**config.mk**
```make
export PLATFORM = asap7
export DESIGN_NAME = ex_muldiv_unit
export DESIGN_NICKNAME = d
export VERILOG_FILES = /design/src/rtl/ex_muldiv_unit.sv
export SDC_FILE = /design/constraint.sdc
export NUM_CORES = 1
export LEC_CHECK = 0
export BUFFER_PORTS_ARGS = -buffer_cell BUFx4_ASAP7_75t_R
export CAP_MARGIN = 40
export CORE_UTILIZATION = 35
export CORNER = BC
export DETAILED_ROUTE_END_ITERATION = 6
export HOLD_SLACK_MARGIN = 3.0
export PLACE_DENSITY_LB_ADDON = 0.1
export SYNTH_ARGS = -nofsm -noshare
export SYNTH_HDL_FRONTEND = slang
export SYNTH_SLANG_ARGS = --single-unit
```
**constraint.sdc**
```tcl
# times in ps, capacitances in fF
create_clock -name clk -period 410 [get_ports clk]
set_input_delay 20.5 -clock clk [delete_from_list [all_inputs] [get_ports clk]]
set_output_delay 20.5 -clock clk [all_outputs]
set_load 1 [all_outputs]
```
**src/rtl/ex_muldiv_unit.sv**
```systemverilog
// Iterative RV32M multiply/divide unit for the EX stage: shift-add multiply, restoring divide,
// one iteration per cycle, with a sign fix-up cycle and a registered single-cycle done.
module ex_muldiv_unit #(
  parameter int unsigned WIDTH = 32
) (
  input  logic             clk,
  input  logic             rst_n,
  input  logic             start,
  input  logic             flush,
  input  logic [2:0]       funct3,
  input  logic [WIDTH-1:0] op1,
  input  logic [WIDTH-1:0] op2,
  input  logic [4:0]       rd_in,
  output logic             stall,
  output logic             done,
  output logic [WIDTH-1:0] result,
  output logic [4:0]       rd_out
);

  localparam int unsigned CntW = $clog2(WIDTH);

  typedef enum logic [1:0] {StIdle, StCalc, StFix, StDone} state_e;

  state_e             state_q, state_d;
  logic [CntW-1:0]    cnt_q, cnt_d;
  logic [2:0]         f3_q, f3_d;
  logic [WIDTH-1:0]   a_q, a_d, b_q, b_d, res_q, res_d;
  logic [2*WIDTH-1:0] acc_q, acc_d;
  logic               neg_q, neg_d, rneg_q, rneg_d;
  logic [4:0]         rd_q, rd_d;

  // Operand decode at issue time
  logic             is_div, s1, s2, div_zero, div_ovf;
  logic [WIDTH-1:0] mag1, mag2;

  always_comb begin
    is_div   = funct3[2];
    s1       = is_div ? (~funct3[0] & op1[WIDTH-1]) : ((funct3[0] ^ funct3[1]) & op1[WIDTH-1]);
    s2       = is_div ? (~funct3[0] & op2[WIDTH-1]) : ((funct3 == 3'b001) & op2[WIDTH-1]);
    mag1     = s1 ? (~op1 + 1'b1) : op1;
    mag2     = s2 ? (~op2 + 1'b1) : op2;
    div_zero = (op2 == '0);
    div_ovf  = ~funct3[0] & (op1 == {1'b1, {(WIDTH-1){1'b0}}}) & (op2 == '1);
  end

  // Datapath for one iteration and for the final fix-up
  logic [WIDTH:0]     mul_sum, div_shift, div_diff;
  logic               div_ok;
  logic [2*WIDTH-1:0] prod;
  logic [WIDTH-1:0]   quo, rem;

  always_comb begin
    mul_sum   = {1'b0, acc_q[2*WIDTH-1:WIDTH]} + (b_q[0] ? {1'b0, a_q} : '0);
    div_shift = {acc_q[WIDTH-1:0], a_q[WIDTH-1]};
    div_diff  = div_shift - {1'b0, b_q};
    div_ok    = ~div_diff[WIDTH];
    prod      = neg_q ? (~acc_q + 1'b1) : acc_q;
    quo       = neg_q ? (~a_q + 1'b1) : a_q;
    rem       = rneg_q ? (~acc_q[WIDTH-1:0] + 1'b1) : acc_q[WIDTH-1:0];
  end

  always_comb begin
    state_d = state_q;
    cnt_d   = cnt_q;
    f3_d    = f3_q;
    a_d     = a_q;
    b_d     = b_q;
    acc_d   = acc_q;
    neg_d   = neg_q;
    rneg_d  = rneg_q;
    res_d   = res_q;
    rd_d    = rd_q;
    if (flush) begin
      state_d = StIdle;
      cnt_d   = '0;
    end else begin
      unique case (state_q)
        StIdle: begin
          if (start) begin
            f3_d   = funct3;
            rd_d   = rd_in;
            a_d    = mag1;
            b_d    = mag2;
            acc_d  = '0;
            neg_d  = s1 ^ s2;
            rneg_d = s1;
            cnt_d  = '0;
            if (is_div && div_zero) begin
              res_d   = funct3[1] ? op1 : '1;
              state_d = StDone;
            end else if (is_div && div_ovf) begin
              res_d   = funct3[1] ? '0 : op1;
              state_d = StDone;
            end else begin
              state_d = StCalc;
            end
          end
        end
        StCalc: begin
          if (f3_q[2]) begin
            a_d   = {a_q[WIDTH-2:0], div_ok};
            acc_d = {{WIDTH{1'b0}}, (div_ok ? div_diff[WIDTH-1:0] : div_shift[WIDTH-1:0])};
          end else begin
            acc_d = {mul_sum, acc_q[WIDTH-1:1]};
            b_d   = b_q >> 1;
          end
          cnt_d = cnt_q + CntW'(1);
          if (cnt_q == CntW'(WIDTH - 1)) begin
            state_d = StFix;
          end
        end
        StFix: begin
          if (f3_q[2]) begin
            res_d = f3_q[1] ? rem : quo;
          end else begin
            res_d = (f3_q[1:0] == 2'b00) ? prod[WIDTH-1:0] : prod[2*WIDTH-1:WIDTH];
          end
          cnt_d   = '0;
          state_d = StDone;
        end
        StDone: state_d = StIdle;
        default: state_d = StIdle;
      endcase
    end
  end

  always_ff @(posedge clk or negedge rst_n) begin
    if (!rst_n) begin
      state_q <= StIdle;
      cnt_q   <= '0;
      f3_q    <= '0;
      a_q     <= '0;
      b_q     <= '0;
      acc_q   <= '0;
      neg_q   <= 1'b0;
      rneg_q  <= 1'b0;
      res_q   <= '0;
      rd_q    <= '0;
    end else begin
      state_q <= state_d;
      cnt_q   <= cnt_d;
      f3_q    <= f3_d;
      a_q     <= a_d;
      b_q     <= b_d;
      acc_q   <= acc_d;
      neg_q   <= neg_d;
      rneg_q  <= rneg_d;
      res_q   <= res_d;
      rd_q    <= rd_d;
    end
  end

  // Gated by rst_n so a held start cannot stall the pipeline during reset
  assign stall  = rst_n & (((state_q == StIdle) & start & ~flush) |
                           (state_q == StCalc) | (state_q == StFix));
  assign done   = (state_q == StDone);
  assign result = res_q;
  assign rd_out = rd_q;

endmodule

```
==> Word-level counts from Yosys, hierarchy flattened <==
Cells that the tools add are included.
{ "classes": {"n_reduce_logical": 15, "n_eq_ne": 13, "bitwise_logic": 21, "add_sub_neg": 8, "n_mux": 36} }
{ "ops": {"columns": ["cell", "n"], "rows": [
  ["$mux 32", 18],
  ["$mux 64", 3],
  ["$pmux 32 s2", 3],
  ["$add 32x1->32 const B", 4],
  ["$not 32->32", 4],
  ["$pmux 64 s2", 1],
  ["$add 64x1->64 const B", 1],
  ["$eq 32x32->1 const B", 2],
  ["$not 64->64", 1],
  ["$add 32x32->33", 1],
  ["$sub 33x32->33", 1],
  ["$logic_not 32->1", 1],
  ["$pmux 5 s3", 1],
  ["$reduce_and 4->1", 3],
  ["$mux 2", 5],
  ["$mux 5", 2],
  ["$and 1x1->1", 9],
  ["$ne 3x3->1 const B", 3],
  ["$pmux 2 s4", 1],
  ["$ne 2x2->1 const B", 3],
  ["$reduce_and 3->1", 2],
  ["$add 5x1->5 const B", 1],
  ["$eq 5x5->1 const B", 1],
  ["$eq 2x2->1 const B", 2],
  ["11 further kinds", 20]
]} }
{ "word_totals": {"wordCells": 103, "register_bits": 177, "inputBits": 76} }

==> Depth between registers and ports, before layout <==
Gate-level depths: netlist (run 1).
{ "logic_depth": {"word_depth": 9, "ltp_mapped": 16, "depth_no_buf": 12} }

==> Worst setup path after synthesis (run 1) <==
OpenSTA, ideal clock, no wires.
{ "synth_path": {"path_type": "register to register", "start": "reg b_q[0]", "end": "reg acc_q[30]", "stages_incl_launch_ff": 17, "setup_ps": 14.9, "t_required_ps": 395.1, "t_arrival_ps": 377.7, "setup_slack_ps": 17.4, "path_cell_list": "DFFASRHQNx1 -> BUFx2 -> INVx1 -> BUFx2 -> AND2x2 -> FAx1 -> MAJx2 -> OA211x2 -> OA21x2 -> AO21x1 -> AO221x1 -> BUFx2 -> AO211x2 -> NAND2x1 -> BUFx2 -> AND3x1 -> AO221x1"} }
{ "synth_between": {"elab_chain_len": 4} }
{ "synth_lines": {"columns": ["element", "line_no", "source"], "rows": [
  ["start, declared", "27", "logic [WIDTH-1:0] a_q, a_d, b_q, b_d, res_q, res_d;"],
  ["start signal, assigned", "133", "b_q <= '0;"],
  ["start signal, assigned", "144", "b_q <= b_d;"],
  ["$sub 33x32->33", "55", "div_diff = div_shift - {1'b0, b_q};"],
  ["$mux 32", "102", "acc_d = {{WIDTH{1'b0}}, (div_ok ? div_diff[WIDTH-1:0] : div_shift[WIDTH-1:0])};"],
  ["$mux 64", "100", "if (f3_q[2]) begin"],
  ["$pmux 64 s2", "77", "unique case (state_q)"],
  ["end signal, assigned", "134", "acc_q <= '0;"],
  ["end signal, assigned", "145", "acc_q <= acc_d;"],
  ["end, declared", "28", "logic [2*WIDTH-1:0] acc_q, acc_d;"]
]} }
No other way between the ends.
A chain may end at the register's enable or synchronous reset.

==> Final worst setup path (run 1) <==
{ "layout_path": {"start": "reg b_q[0]", "end": "reg acc_q[59]"} }
{ "layout_between": {"elab_chain_len": 4} }
{ "layout_lines": {"columns": ["element", "line_no", "source"], "rows": [
  ["$mux 32", "53", "mul_sum = {1'b0, acc_q[2*WIDTH-1:WIDTH]} + (b_q[0] ? {1'b0, a_q} : '0);"],
  ["$add 32x32->33", "53", null],
  ["$mux 64", "100", null],
  ["$pmux 64 s2", "77", null]
]} }
No other way between the ends.

==> impl_metrics.csv, run 1 <==
group,metric,value,unit
synthesis,yosysWarningCount,1,
routing,drt_drc_violations_left,0,
sta,grt_setup_unrepaired,"false",
placed_design,postPlaceCellArea,319,µm²
sta,setup_violations,0,
clocking,clockRootBuffer,"BUFx8_ASAP7_75t_R",
placed_design,portBuffers,114,
final_layout,layout-drive-gt1-share,43.5,%
final_layout,fin_area,334,µm²
floorplanning,initial_utilization,35.5,%
routing,postRouteWirelength,9630,µm
synthesis,async_set_or_reset_register_ratio_after_synthesis,100,%
clocking,cts_tree,"done",
synthesis,netlist_instances,2403,
routing,via_cell_ratio,8.44,
routing,detail_route.wl_per_cell,3.23,µm
floorplanning,placementRows,107,
routing,dr_wl_m4,588,µm
status,outcome,"finished clean",
worst_setup_path,cp_num_buf_inv,1,
worst_setup_path,worst_ep_arrival_time,426,ps
floorplanning,die_w,31.2,µm
worst_setup_path,crit_chain,"BUFx6f > OR3x1 > AND4x1 > AO32x1 > AO32x1 > AO221x1 > AO21x1 > AO21x1 > AO21x1 > XNOR2x2 > OAI22x1",
pwr,vdd_drop_max,0.00671,V
sta,setup_slack,29.4,ps
sta,timing.final.max_slew_violations,0,
floorplanning,core_area,842,µm²
synthesis,synth.distinct_cells,47,
worst_setup_path,worst-path-max-fanout,61,
worst_setup_path,path_delay_family,"compound AO/OA/AOI/OAI gates",
grt,grt_pass1_wl,13700,µm
routing,drt_first_pass_iters,4,
clocking,max-clock-path-buffers,2,
routing,drt_iter0_markers,646,
floorplanning,top_level_ports,115,
synthesis,synth_comb_area_leader,"compound AO/OA/AOI/OAI gates",
routing,m3RoutedLength,5040,µm
synthesis,mappedNetlistArea,299,µm²
sta,tns,0,ps
synthesis,post_synth.cell_area_avg,0.124,µm²
final_layout,synthToLayoutAreaGrowth,12.0,%
worst_hold_path,hold_path_class,"in2async",
pwr,internal_power,4.73,mW
placed_design,detailed_place_hpwl,7400,µm
worst_setup_path,worst_flop_to_flop_path_startpoint,"b_q[0]$_DFFE_PN0P_",
sta,post-route-min-period,381,ps
worst_setup_path,crit_required,455,ps
sta,skew,7.33,ps
floorplanning,die-area,974,µm²
floorplanning,die_y,31.2,µm
placed_design,place_congestion,0.592,
clocking,post-cts-setup-buffer-count,0,
clocking,htreeDepth,4,
sta,period_share,92.8,%
placed_design,pre_cts_setup_slack,41.6,ps
clocking,cts_inserted_buffers,17,
worst_setup_path,category_of_the_critical_setup_timing_path,"reg2reg",
clocking,clkLatencyLatePin,66,ps
pwr,switching_share,43.2,%
worst_setup_path,cp-start-kind,"flip-flop",
grt,grt_max_degree,62,
sta,final-hold-violation-count,0,
grt,grt_pass1_vias,21900,
final_layout,layout.nets,2775,
pwr,power_leakage,211,nW
routing,detail_route.wirelength.m2,3750,µm
synthesis,synth-seq-area-share,22.5,%
pwr,total_power,8.33,mW
pwr,power.share.sequential,19.0,%
sta,max_slew_margin,40.7,%
pwr,power.clock.fraction,9.3,%
routing,vias,25100,
synthesis,synth-xor-area-share,15.5,%
worst_setup_path,end_kind,"flip-flop",
grt,gr-usage-all-layers,11.6,%
clocking,clk_transition_reported_paths,14,ps
sta,worst_slew_pin_slew,190,ps
routing,route.antenna.remaining_nets,0,
sta,holdWs,7.11,ps
synthesis,synth-seq-cells,177,
worst_setup_path,startpoint,"b_q[0]$_DFFE_PN0P_",
routing,routed.top_layer,"M5",
worst_setup_path,cp_slowest_cell,"DFFASRHQNx1_ASAP7_75t_R",
pwr,switching_power,3.60,mW
worst_setup_path,cp_slowest_stage_delay,45,ps
run,max_cap_viols,0,
clocking,clkSinkCount,177,
synthesis,synth_compound_area_share,29.9,%
final_layout,num_antenna_cells,0,
pwr,power_density,24900,nW/µm²
sta,achievable-frequency,2.63,GHz
synthesis,yosys.area_share.adder,3.28,%
worst_setup_path,cpMostUsedCell,"AO21x1_ASAP7_75t_R",
synthesis,synth-main-ff-cell,"DFFASRHQNx1_ASAP7_75t_R",
synthesis,synth_simple_gate_area_share,21.5,%
grt,grt.overflow.total,0,
pwr,pwr-share-comb,71.7,%
==> power groups by stage <==
| stage | Combinational (mW) | Clock [mW] | Sequential [mW] |
|---|---|---|---|
| after floorplan | 5.37 | 0 | 1.26 |
| after global placement | 5.88 | 0 | 1.59 |
| after detailed placement | 5.89 | 0 | 1.60 |
| after CTS | 5.93 | 0.786 | 1.59 |
| after global routing | 6.16 | 0.806 | 1.61 |
| final | 5.97 | 0.774 | 1.59 |
==> state kept, by name (all words and copies together), names as in the netlist <==
signal   cells
f3_q         3
rneg_q       1
acc_q       64
cnt_q        5
rd_out       5
state_q      2
b_q         32
a_q         32
neg_q        1
result      32
==> metal layers <==
metal / track usage, % / vias up
M4: 1.82 / 179
M6: 0 / 0
M3: 25.5 / 1307
M2: 26.5 / 14700
M5: 2.34 / 0
M1: - / 8927
M7: 0 / -
==> cells in the final DEF, fill, tap and decap left out, drive strengths merged, types with 63 or more instances in the layout <==
cell / instances
OA21: 116
OA211: 92
XNOR2: 255
DFFASRHQN: 177
NAND2: 70
TIEHI: 177
AND2: 168
INV: 139
NOR2: 82
MAJ: 73
OR3: 137
OAI21: 67
AO21: 296
AND3: 95
AOI21: 85
BUF: 341
AND4: 63
==> kinds of logic after synthesis <==
logic type	Yosys count
AO/OA/AOI/OAI	807
AND/OR/NAND/NOR	705
buffers and inverters	350
XOR/XNOR	289
flip-flops	177
adder cells (fa/ha/maj)	74
other	1
==> synthesized netlist by cell type, types with 3 or more instances <==
library cell             instances  area, µm²
AND2x2_ASAP7_75t_R             167       14.6
AND3x1_ASAP7_75t_R              95       8.31
AND4x1_ASAP7_75t_R              63       6.43
AND5x1_ASAP7_75t_R              19       2.22
AO211x2_ASAP7_75t_R              7       1.63
AO21x1_ASAP7_75t_R             296       25.9
AO221x1_ASAP7_75t_R             24       3.50
AO222x2_ASAP7_75t_R              4      0.700
AO22x1_ASAP7_75t_R               6      0.787
AO32x1_ASAP7_75t_R              23       2.68
AOI211x1_ASAP7_75t_R            22       3.85
AOI21x1_ASAP7_75t_R             85       9.91
AOI22x1_ASAP7_75t_R              7       1.02
BUFx2_ASAP7_75t_R              210       15.3
BUFx3_ASAP7_75t_R                7      0.612
DFFASRHQNx1_ASAP7_75t_R        177       67.1
INVx1_ASAP7_75t_R              130       5.69
MAJx2_ASAP7_75t_R               73       9.58
NAND2x1_ASAP7_75t_R             69       6.04
NOR2x1_ASAP7_75t_R              81       7.09
NOR3x1_ASAP7_75t_R               3      0.481
OA211x2_ASAP7_75t_R             92       10.7
OA21x2_ASAP7_75t_R             116       11.8
OA22x2_ASAP7_75t_R              21       3.06
OA31x2_ASAP7_75t_R               3      0.656
OAI21x1_ASAP7_75t_R             67       7.81
OAI22x1_ASAP7_75t_R             30       4.37
OR2x2_ASAP7_75t_R               46       4.02
OR3x1_ASAP7_75t_R              135       11.8
OR4x1_ASAP7_75t_R               16       1.63
OR5x1_ASAP7_75t_R                3      0.350
XNOR2x2_ASAP7_75t_R            255       40.9
XOR2x2_ASAP7_75t_R              34       5.45
==> worst reg2reg max path, stage by stage, from the launching register on <==
cell and delay [ps]:
DFFASRHQNx1_ASAP7_75t_R 45, BUFx6f_ASAP7_75t_R 24, OR3x1_ASAP7_75t_R 98, AND4x1_ASAP7_75t_R 22
AO32x1_ASAP7_75t_R 28, AO32x1_ASAP7_75t_R 24, AO221x1_ASAP7_75t_R 22, AO21x1_ASAP7_75t_R 25
AO21x1_ASAP7_75t_R 24, AO21x1_ASAP7_75t_R 19, XNOR2x2_ASAP7_75t_R 21, OAI22x1_ASAP7_75t_R 10
==> worst paths after layout <==
path                                     endpoint  slack [ps]  depth (start not counted)
max reg2reg                 acc_q[59]$_DFFE_PN0P_          29                         11
max in group asynchronous  result[18]$_DFFE_PN0P_         290                          6
min reg2reg                result[16]$_DFFE_PN0P_          39                          1
min in group clk               b_q[0]$_DFFE_PN0P_           7                          4
min                          cnt_q[1]$_DFFE_PN0P_           7                          4
max                         acc_q[59]$_DFFE_PN0P_          29                         11
==> through the flow <==
stage | utilization [%] | std cells
2_1_floorplan | - | 2579
3_3_place_gp | 37.8 | 2836
3_5_place_dp | 37.9 | 2838
4_1_cts | 39.7 | 2979
5_1_grt | 39.7 | 2979
6_report | 39.7 | 2979
==> layout make-up <==
class	count	area [µm²]
repair buffers	320	28.9
multi-input cells	1875	210
well taps	268	7.81
flip-flops and latches	177	67.1
clock inverters	11	1.53
fillers	4346	508
tie cells	177	7.74
clock buffers	21	6.12
inverters	130	5.69
==> what timing repair did <==
item / CTS / global route
endpoints found under the hold margin: 133 / 0
hold buffers: 109 / 0
resized for setup: 0 / 0
(Power assumes the default switching activity.)
==> run 2, diff against run 1 <==
- RECOVER_POWER: default -> 50
==> run 2 against run 1 <==
  * Clock skew barely moved
  * Cell area about the same
  * Total power is essentially flat
  * Critical endpoint unchanged
==> impl_metrics.csv, run 2 (synthesized netlist as in run 1, its figures left out) <==
group,metric,value,unit
routing,drt_iter0_markers,645,
pwr,power.clock.fraction,9.3,%
worst_hold_path,endpoint_with_the_worst_hold_slack,"b_q[0]$_DFFE_PN0P_",
clocking,post-cts-setup-buffer-count,0,
pwr,power_density,24900,nW/µm²
sta,timing.final.max_slew_violations,0,
floorplanning,die_y,31.2,µm
worst_setup_path,worst_flop_to_flop_path_startpoint,"b_q[0]$_DFFE_PN0P_",
clocking,max-clock-path-buffers,2,
final_layout,synthToLayoutAreaGrowth,11.9,%
floorplanning,top_level_ports,115,
pwr,switching_power,3.60,mW
grt,grt.overflow.total,0,
routing,drt_drc_violations_left,0,
final_layout,utilization_of_the_core_after_routing,39.7,%
grt,grt_pass1_vias,21900,
final_layout,number_of_flip_flops_under_the_largest_register_name,64,
final_layout,final_common_cell,"AO21x1_ASAP7_75t_R",
final_layout,num_antenna_cells,0,
sta,skew,7.33,ps
worst_hold_path,timing.hold.worst.start,"op2[0]",
sta,period_share,92.8,%
final_layout,top_register,"acc_q",
floorplanning,die_w,31.2,µm
floorplanning,core_area,842,µm²
worst_setup_path,worstRegToRegCells,11,
pwr,power.share.sequential,19.0,%
final_layout,fin_area,334,µm²
worst_setup_path,regToRegEndpoint,"acc_q[59]$_DFFE_PN0P_",
pwr,internal_power,4.73,mW
worst_hold_path,hold_path_class,"in2reg",
clocking,clkSinkCount,177,
sta,worst_slew_pin_slew,190,ps
floorplanning,die-area,974,µm²
sta,final-hold-violation-count,0,
sta,achievable-frequency,2.63,GHz
placed_design,postPlaceCellArea,319,µm²
floorplanning,initial_utilization,35.5,%
clocking,clkLatencyLatePin,66,ps
clocking,cts_tree,"done",
sta,tns,0,ps
final_layout,layout.nets,2775,
sta,setup_violations,0,
grt,grt_pass1_wl,13700,µm
worst_setup_path,end_kind,"flip-flop",
placed_design,portBuffers,114,
routing,via_cell_ratio,8.45,
floorplanning,placementRows,107,
placed_design,place_congestion,0.592,
final_layout,final_cell_mix,"296 x AO21x1_ASAP7_75t_R, 255 x XNOR2x2_ASAP7_75t_R, 177 x DFFASRHQNx1_ASAP7_75t_R, 177 x TIEHIx1_ASAP7_75t_R, 167 x AND2x2_ASAP7_75t_R",
grt,grt_max_degree,62,
pwr,power_leakage,210,nW
sta,setup_slack,29.4,ps
clocking,cts_inserted_buffers,17,
sta,post-route-min-period,381,ps
worst_setup_path,worst_ep_arrival_time,426,ps
placed_design,pre_cts_setup_slack,41.6,ps
pwr,pwr-share-comb,71.7,%
worst_setup_path,crit_required,455,ps
status,outcome,"finished clean",
clocking,clockRootBuffer,"BUFx8_ASAP7_75t_R",
routing,route.antenna.remaining_nets,0,
grt,gr-usage-all-layers,11.6,%
final_layout,layout-drive-gt1-share,43.5,%
pwr,switching_share,43.2,%
pwr,vdd_drop_max,0.00671,V
run,max_cap_viols,0,
sta,holdWs,7.23,ps
sta,grt_setup_unrepaired,"false",
routing,vias,25200,
placed_design,detailed_place_hpwl,7400,µm
clocking,postcts_resize_cnt,0,
routing,drt_first_pass_iters,4,
clocking,htreeDepth,4,
worst_setup_path,cp-start-kind,"flip-flop",
routing,postRouteWirelength,9630,µm
worst_hold_path,min_path_cells,4,
worst_setup_path,worst-path-max-fanout,61,
worst_setup_path,regToRegSetupSlack,29,ps
worst_setup_path,category_of_the_critical_setup_timing_path,"reg2reg",
routing,detail_route.wl_per_cell,3.23,µm
clocking,clk_transition_reported_paths,11,ps
sta,max_slew_margin,40.7,%
[run 2: changes by cell type in the layout (fill, tap and decap cells not counted)]
cell and delta:
BUFx16f_ASAP7_75t_R -1, BUFx2_ASAP7_75t_R +5, BUFx3_ASAP7_75t_R -3, BUFx4_ASAP7_75t_R -1
[run 2: final cells by class]
| type | count | area (µm²) |
|---|---|---|
| Multi-Input combinational cell | 1875 | 210 |
| Fill cell | 4346 | 508 |
| Tap cell | 268 | 7.81 |
| Sequential cell | 177 | 67.1 |
| Inverter | 130 | 5.69 |
| Clock buffer | 21 | 6.12 |
| Tie cell | 177 | 7.74 |
| Clock inverter | 11 | 1.53 |
| Timing Repair Buffer | 320 | 28.6 |
[run 2: per-layer routing]
metal	track usage, %	wire [µm]	part of all wire, %	vias up
M7	0	0	0	-
M5	2.34	255	2.6	0
M3	25.5	5040	52	1319
M6	0	0	0	0
M1	-	-	-	8927
M2	26.5	3750	39	14700
M4	1.82	586	6.1	181
[run 2: how the worst max path moves through the flow]
| stage | from | end | slack, ps |
|---|---|---|---|
| after floorplan | b_q[0]$_DFFE_PN0P_ | acc_q[30]$_DFFE_PN0P_ | 17 |
| after global placement | op1[3] | result[11]$_DFFE_PN0P_ | 41 |
| after detailed placement | op1[3] | result[11]$_DFFE_PN0P_ | 42 |
| after CTS | b_q[0]$_DFFE_PN0P_ | acc_q[29]$_DFFE_PN0P_ | 40 |
| after global routing | b_q[0]$_DFFE_PN0P_ | acc_q[29]$_DFFE_PN0P_ | 25 |
| final | b_q[0]$_DFFE_PN0P_ | acc_q[59]$_DFFE_PN0P_ | 29 |
[run 2: power groups by stage]
stage | combinational [mW] | clock [mW] | sequential, mW
final | 5.97 | 0.774 | 1.59
after global routing | 6.16 | 0.806 | 1.62
after CTS | 5.93 | 0.786 | 1.59
after detailed placement | 5.89 | 0 | 1.60
after global placement | 5.88 | 0 | 1.59
after floorplan | 5.37 | 0 | 1.26
[run 2: metrics by stage]
| stage | std cells | power, mW |
|---|---|---|
| finish | 2979 | 8.33 |
| global route | 2979 | 8.58 |
| global placement | 2836 | 7.48 |
| detailed placement | 2838 | 7.49 |
| CTS | 2979 | 8.30 |
| floorplan | 2579 | 6.62 |
[run 2: critical path, stage by stage, from the launching register on]
cell,delay (ps)
DFFASRHQNx1_ASAP7_75t_R,45
BUFx6f_ASAP7_75t_R,24
OR3x1_ASAP7_75t_R,44
AND4x1_ASAP7_75t_R,22
AO32x1_ASAP7_75t_R,28
AO32x1_ASAP7_75t_R,24
AO221x1_ASAP7_75t_R,22
AO21x1_ASAP7_75t_R,25
AO21x1_ASAP7_75t_R,23
AO21x1_ASAP7_75t_R,19
XNOR2x2_ASAP7_75t_R,21
OAI22x1_ASAP7_75t_R,10
[run 2: what timing repair did]
action                                  4_1_cts  5_1_grt
hold buffers                                109        0
endpoints found under the hold margin       133        0
endpoints found under the setup margin        0        0
==> run 3, diff against run 2 <==
- CORE_MARGIN: default -> 2
- CORE_UTILIZATION: 35 -> 45
==> run 3 against run 2 <==
  * Cell area down 0.77%
  * Core utilization up 11 points
  * Clock power down 3.0%
  * Register-to-register slack worse by 20 ps
  * Sequential power about the same
  * Sequential share of layout area up 0.16 points
  * Worst hold slack worse by 2.0 ps
  * Critical path type unchanged
  * Largest power group unchanged
==> impl_metrics.csv, run 3 (synthesized netlist as in run 1, its figures left out) <==
group,metric,value,unit
routing,route.antenna.remaining_nets,0,
clocking,clkLatencyLatePin,67,ps
floorplanning,initial_utilization,45.8,%
clocking,max-clock-path-buffers,2,
sta,post-route-min-period,400,ps
routing,detail_route.wl_per_cell,3.10,µm
worst_hold_path,endpoint_with_the_worst_hold_slack,"b_q[8]$_DFFE_PN0P_",
worst_setup_path,cp-start-kind,"flip-flop",
worst_setup_path,worst_flop_to_flop_path_startpoint,"b_q[0]$_DFFE_PN0P_",
clocking,cts_inserted_buffers,17,
worst_setup_path,crit_required,454,ps
floorplanning,die_y,29.8,µm
clocking,clkSinkCount,177,
floorplanning,die_w,29.8,µm
routing,vias,25100,
sta,tns,0,ps
worst_hold_path,timing.hold.worst.start,"op2[8]",
grt,grt_pass1_wl,13100,µm
pwr,power_density,24900,nW/µm²
final_layout,fin_area,332,µm²
sta,setup_violations,0,
grt,grt_pass1_vias,21600,
final_layout,layout-drive-gt1-share,43.2,%
pwr,vdd_drop_max,0.00740,V
worst_setup_path,end_kind,"flip-flop",
grt,grt.overflow.total,0,
routing,drt_iter0_markers,674,
floorplanning,die-area,886,µm²
sta,timing.final.max_slew_violations,0,
floorplanning,top_level_ports,115,
routing,postRouteWirelength,9090,µm
sta,skew,7.97,ps
final_layout,final_common_cell,"AO21x1_ASAP7_75t_R",
sta,max_slew_margin,14.1,%
worst_setup_path,regToRegEndpoint,"acc_q[59]$_DFFE_PN0P_",
sta,achievable-frequency,2.50,GHz
clocking,cts_tree,"done",
sta,holdWs,5.25,ps
placed_design,detailed_place_hpwl,6890,µm
worst_setup_path,worst-path-max-fanout,75,
final_layout,final.fill_count,3463,
final_layout,utilization_of_the_core_after_routing,50.8,%
final_layout,multiInputGateArea,210,µm²
sta,final-hold-violation-count,0,
sta,grt_setup_unrepaired,"false",
floorplanning,core_area,652,µm²
routing,drt_first_pass_iters,4,
worst_setup_path,category_of_the_critical_setup_timing_path,"reg2reg",
worst_hold_path,min_path_cells,4,
final_layout,layout.nets,2758,
grt,gr-usage-all-layers,11.8,%
worst_setup_path,worstRegToRegCells,11,
run,max_cap_viols,0,
sta,period_share,97.6,%
final_layout,top_register,"acc_q",
final_layout,synthToLayoutAreaGrowth,11.0,%
final_layout,num_antenna_cells,0,
placed_design,portBuffers,114,
final_layout,area.sequential,67.1,µm²
clocking,clk_transition_reported_paths,12,ps
grt,grt_max_degree,76,
worst_setup_path,worst_ep_arrival_time,444,ps
clocking,postcts_resize_cnt,0,
worst_hold_path,hold_path_class,"in2reg",
floorplanning,placementRows,94,
final_layout,final_cell_mix,"296 x AO21x1_ASAP7_75t_R, 255 x XNOR2x2_ASAP7_75t_R, 177 x DFFASRHQNx1_ASAP7_75t_R, 177 x TIEHIx1_ASAP7_75t_R, 167 x AND2x2_ASAP7_75t_R",
routing,drt_drc_violations_left,0,
placed_design,postPlaceCellArea,316,µm²
pwr,total_power,8.27,mW
status,outcome,"finished clean",
clocking,clockRootBuffer,"BUFx8_ASAP7_75t_R",
clocking,htreeDepth,4,
sta,worst_slew_pin_slew,275,ps
worst_setup_path,regToRegSetupSlack,10,ps
placed_design,place_congestion,0.625,
pwr,power_leakage,209,nW
final_layout,number_of_flip_flops_under_the_largest_register_name,64,
routing,via_cell_ratio,8.58,
## run 3: cell count changes in the layout (fill, tap and decap cells not counted), sizes merged
cell / before / now
BUF: 341 / 323
CKINVDC: 2 / 3
## run 3: per-stage QoR
step           instances  worst slack (ps)
6_report            2930              9.64
5_1_grt             2930              23.3
4_1_cts             2929              38.2
3_5_place_dp        2792              43.0
3_3_place_gp        2791              44.3
2_1_floorplan       2579              17.4
## run 3: power breakdown
part | leakage, nW | switching (mW) | internal, mW
Clock | 6.72 | 0.326 | 0.426
Combinational | 182 | 2.67 | 3.22
Sequential | 20.3 | 0.568 | 1.05
## run 3: cell type report
type | count | area share [%]
Multi-Input combinational cell | 1875 | 63.2
Sequential cell | 177 | 20.2
Timing Repair Buffer | 303 | 8.17
Tie cell | 177 | 2.33
Tap cell | 236 | 2.08
Clock buffer | 20 | 1.75
Inverter | 130 | 1.71
Clock inverter | 12 | 0.532
## run 3: worst max-delay path by stage
stage | cells past startpoint | end | start
6_report | 11 | acc_q[59]$_DFFE_PN0P_ | b_q[0]$_DFFE_PN0P_
4_1_cts | 12 | acc_q[26]$_DFFE_PN0P_ | b_q[0]$_DFFE_PN0P_
5_1_grt | 11 | acc_q[59]$_DFFE_PN0P_ | b_q[0]$_DFFE_PN0P_
3_5_place_dp | 12 | acc_q[26]$_DFFE_PN0P_ | b_q[0]$_DFFE_PN0P_
2_1_floorplan | 16 | acc_q[30]$_DFFE_PN0P_ | b_q[0]$_DFFE_PN0P_
3_3_place_gp | 12 | acc_q[29]$_DFFE_PN0P_ | b_q[0]$_DFFE_PN0P_
## run 3: worst max-delay path: stages, from the launching register on
cell,delay (ps)
DFFASRHQNx1_ASAP7_75t_R,46
BUFx6f_ASAP7_75t_R,25
OR3x1_ASAP7_75t_R,48
AND4x1_ASAP7_75t_R,22
AO32x1_ASAP7_75t_R,27
AO32x1_ASAP7_75t_R,23
AO221x1_ASAP7_75t_R,22
AO21x1_ASAP7_75t_R,25
AO21x1_ASAP7_75t_R,23
AO21x1_ASAP7_75t_R,20
XNOR2x2_ASAP7_75t_R,21
OAI22x1_ASAP7_75t_R,10
## run 3: metal layers
metal	routed length, µm	vias to the layer above	GRT usage (%)	share of wire, %
M1	-	8893	-	-
M2	3250	14400	26.1	36
M3	4690	1662	25.4	52
M4	773	228	2.51	8.5
M5	376	4	3.31	4.1
M6	1	0	0	0.011
M7	0	-	0	0
## run 3: repair_timing
item                      4_1_cts  5_1_grt
hold endpoints to repair      137        0
setup buffers                   0        0
hold buffers                  105        0
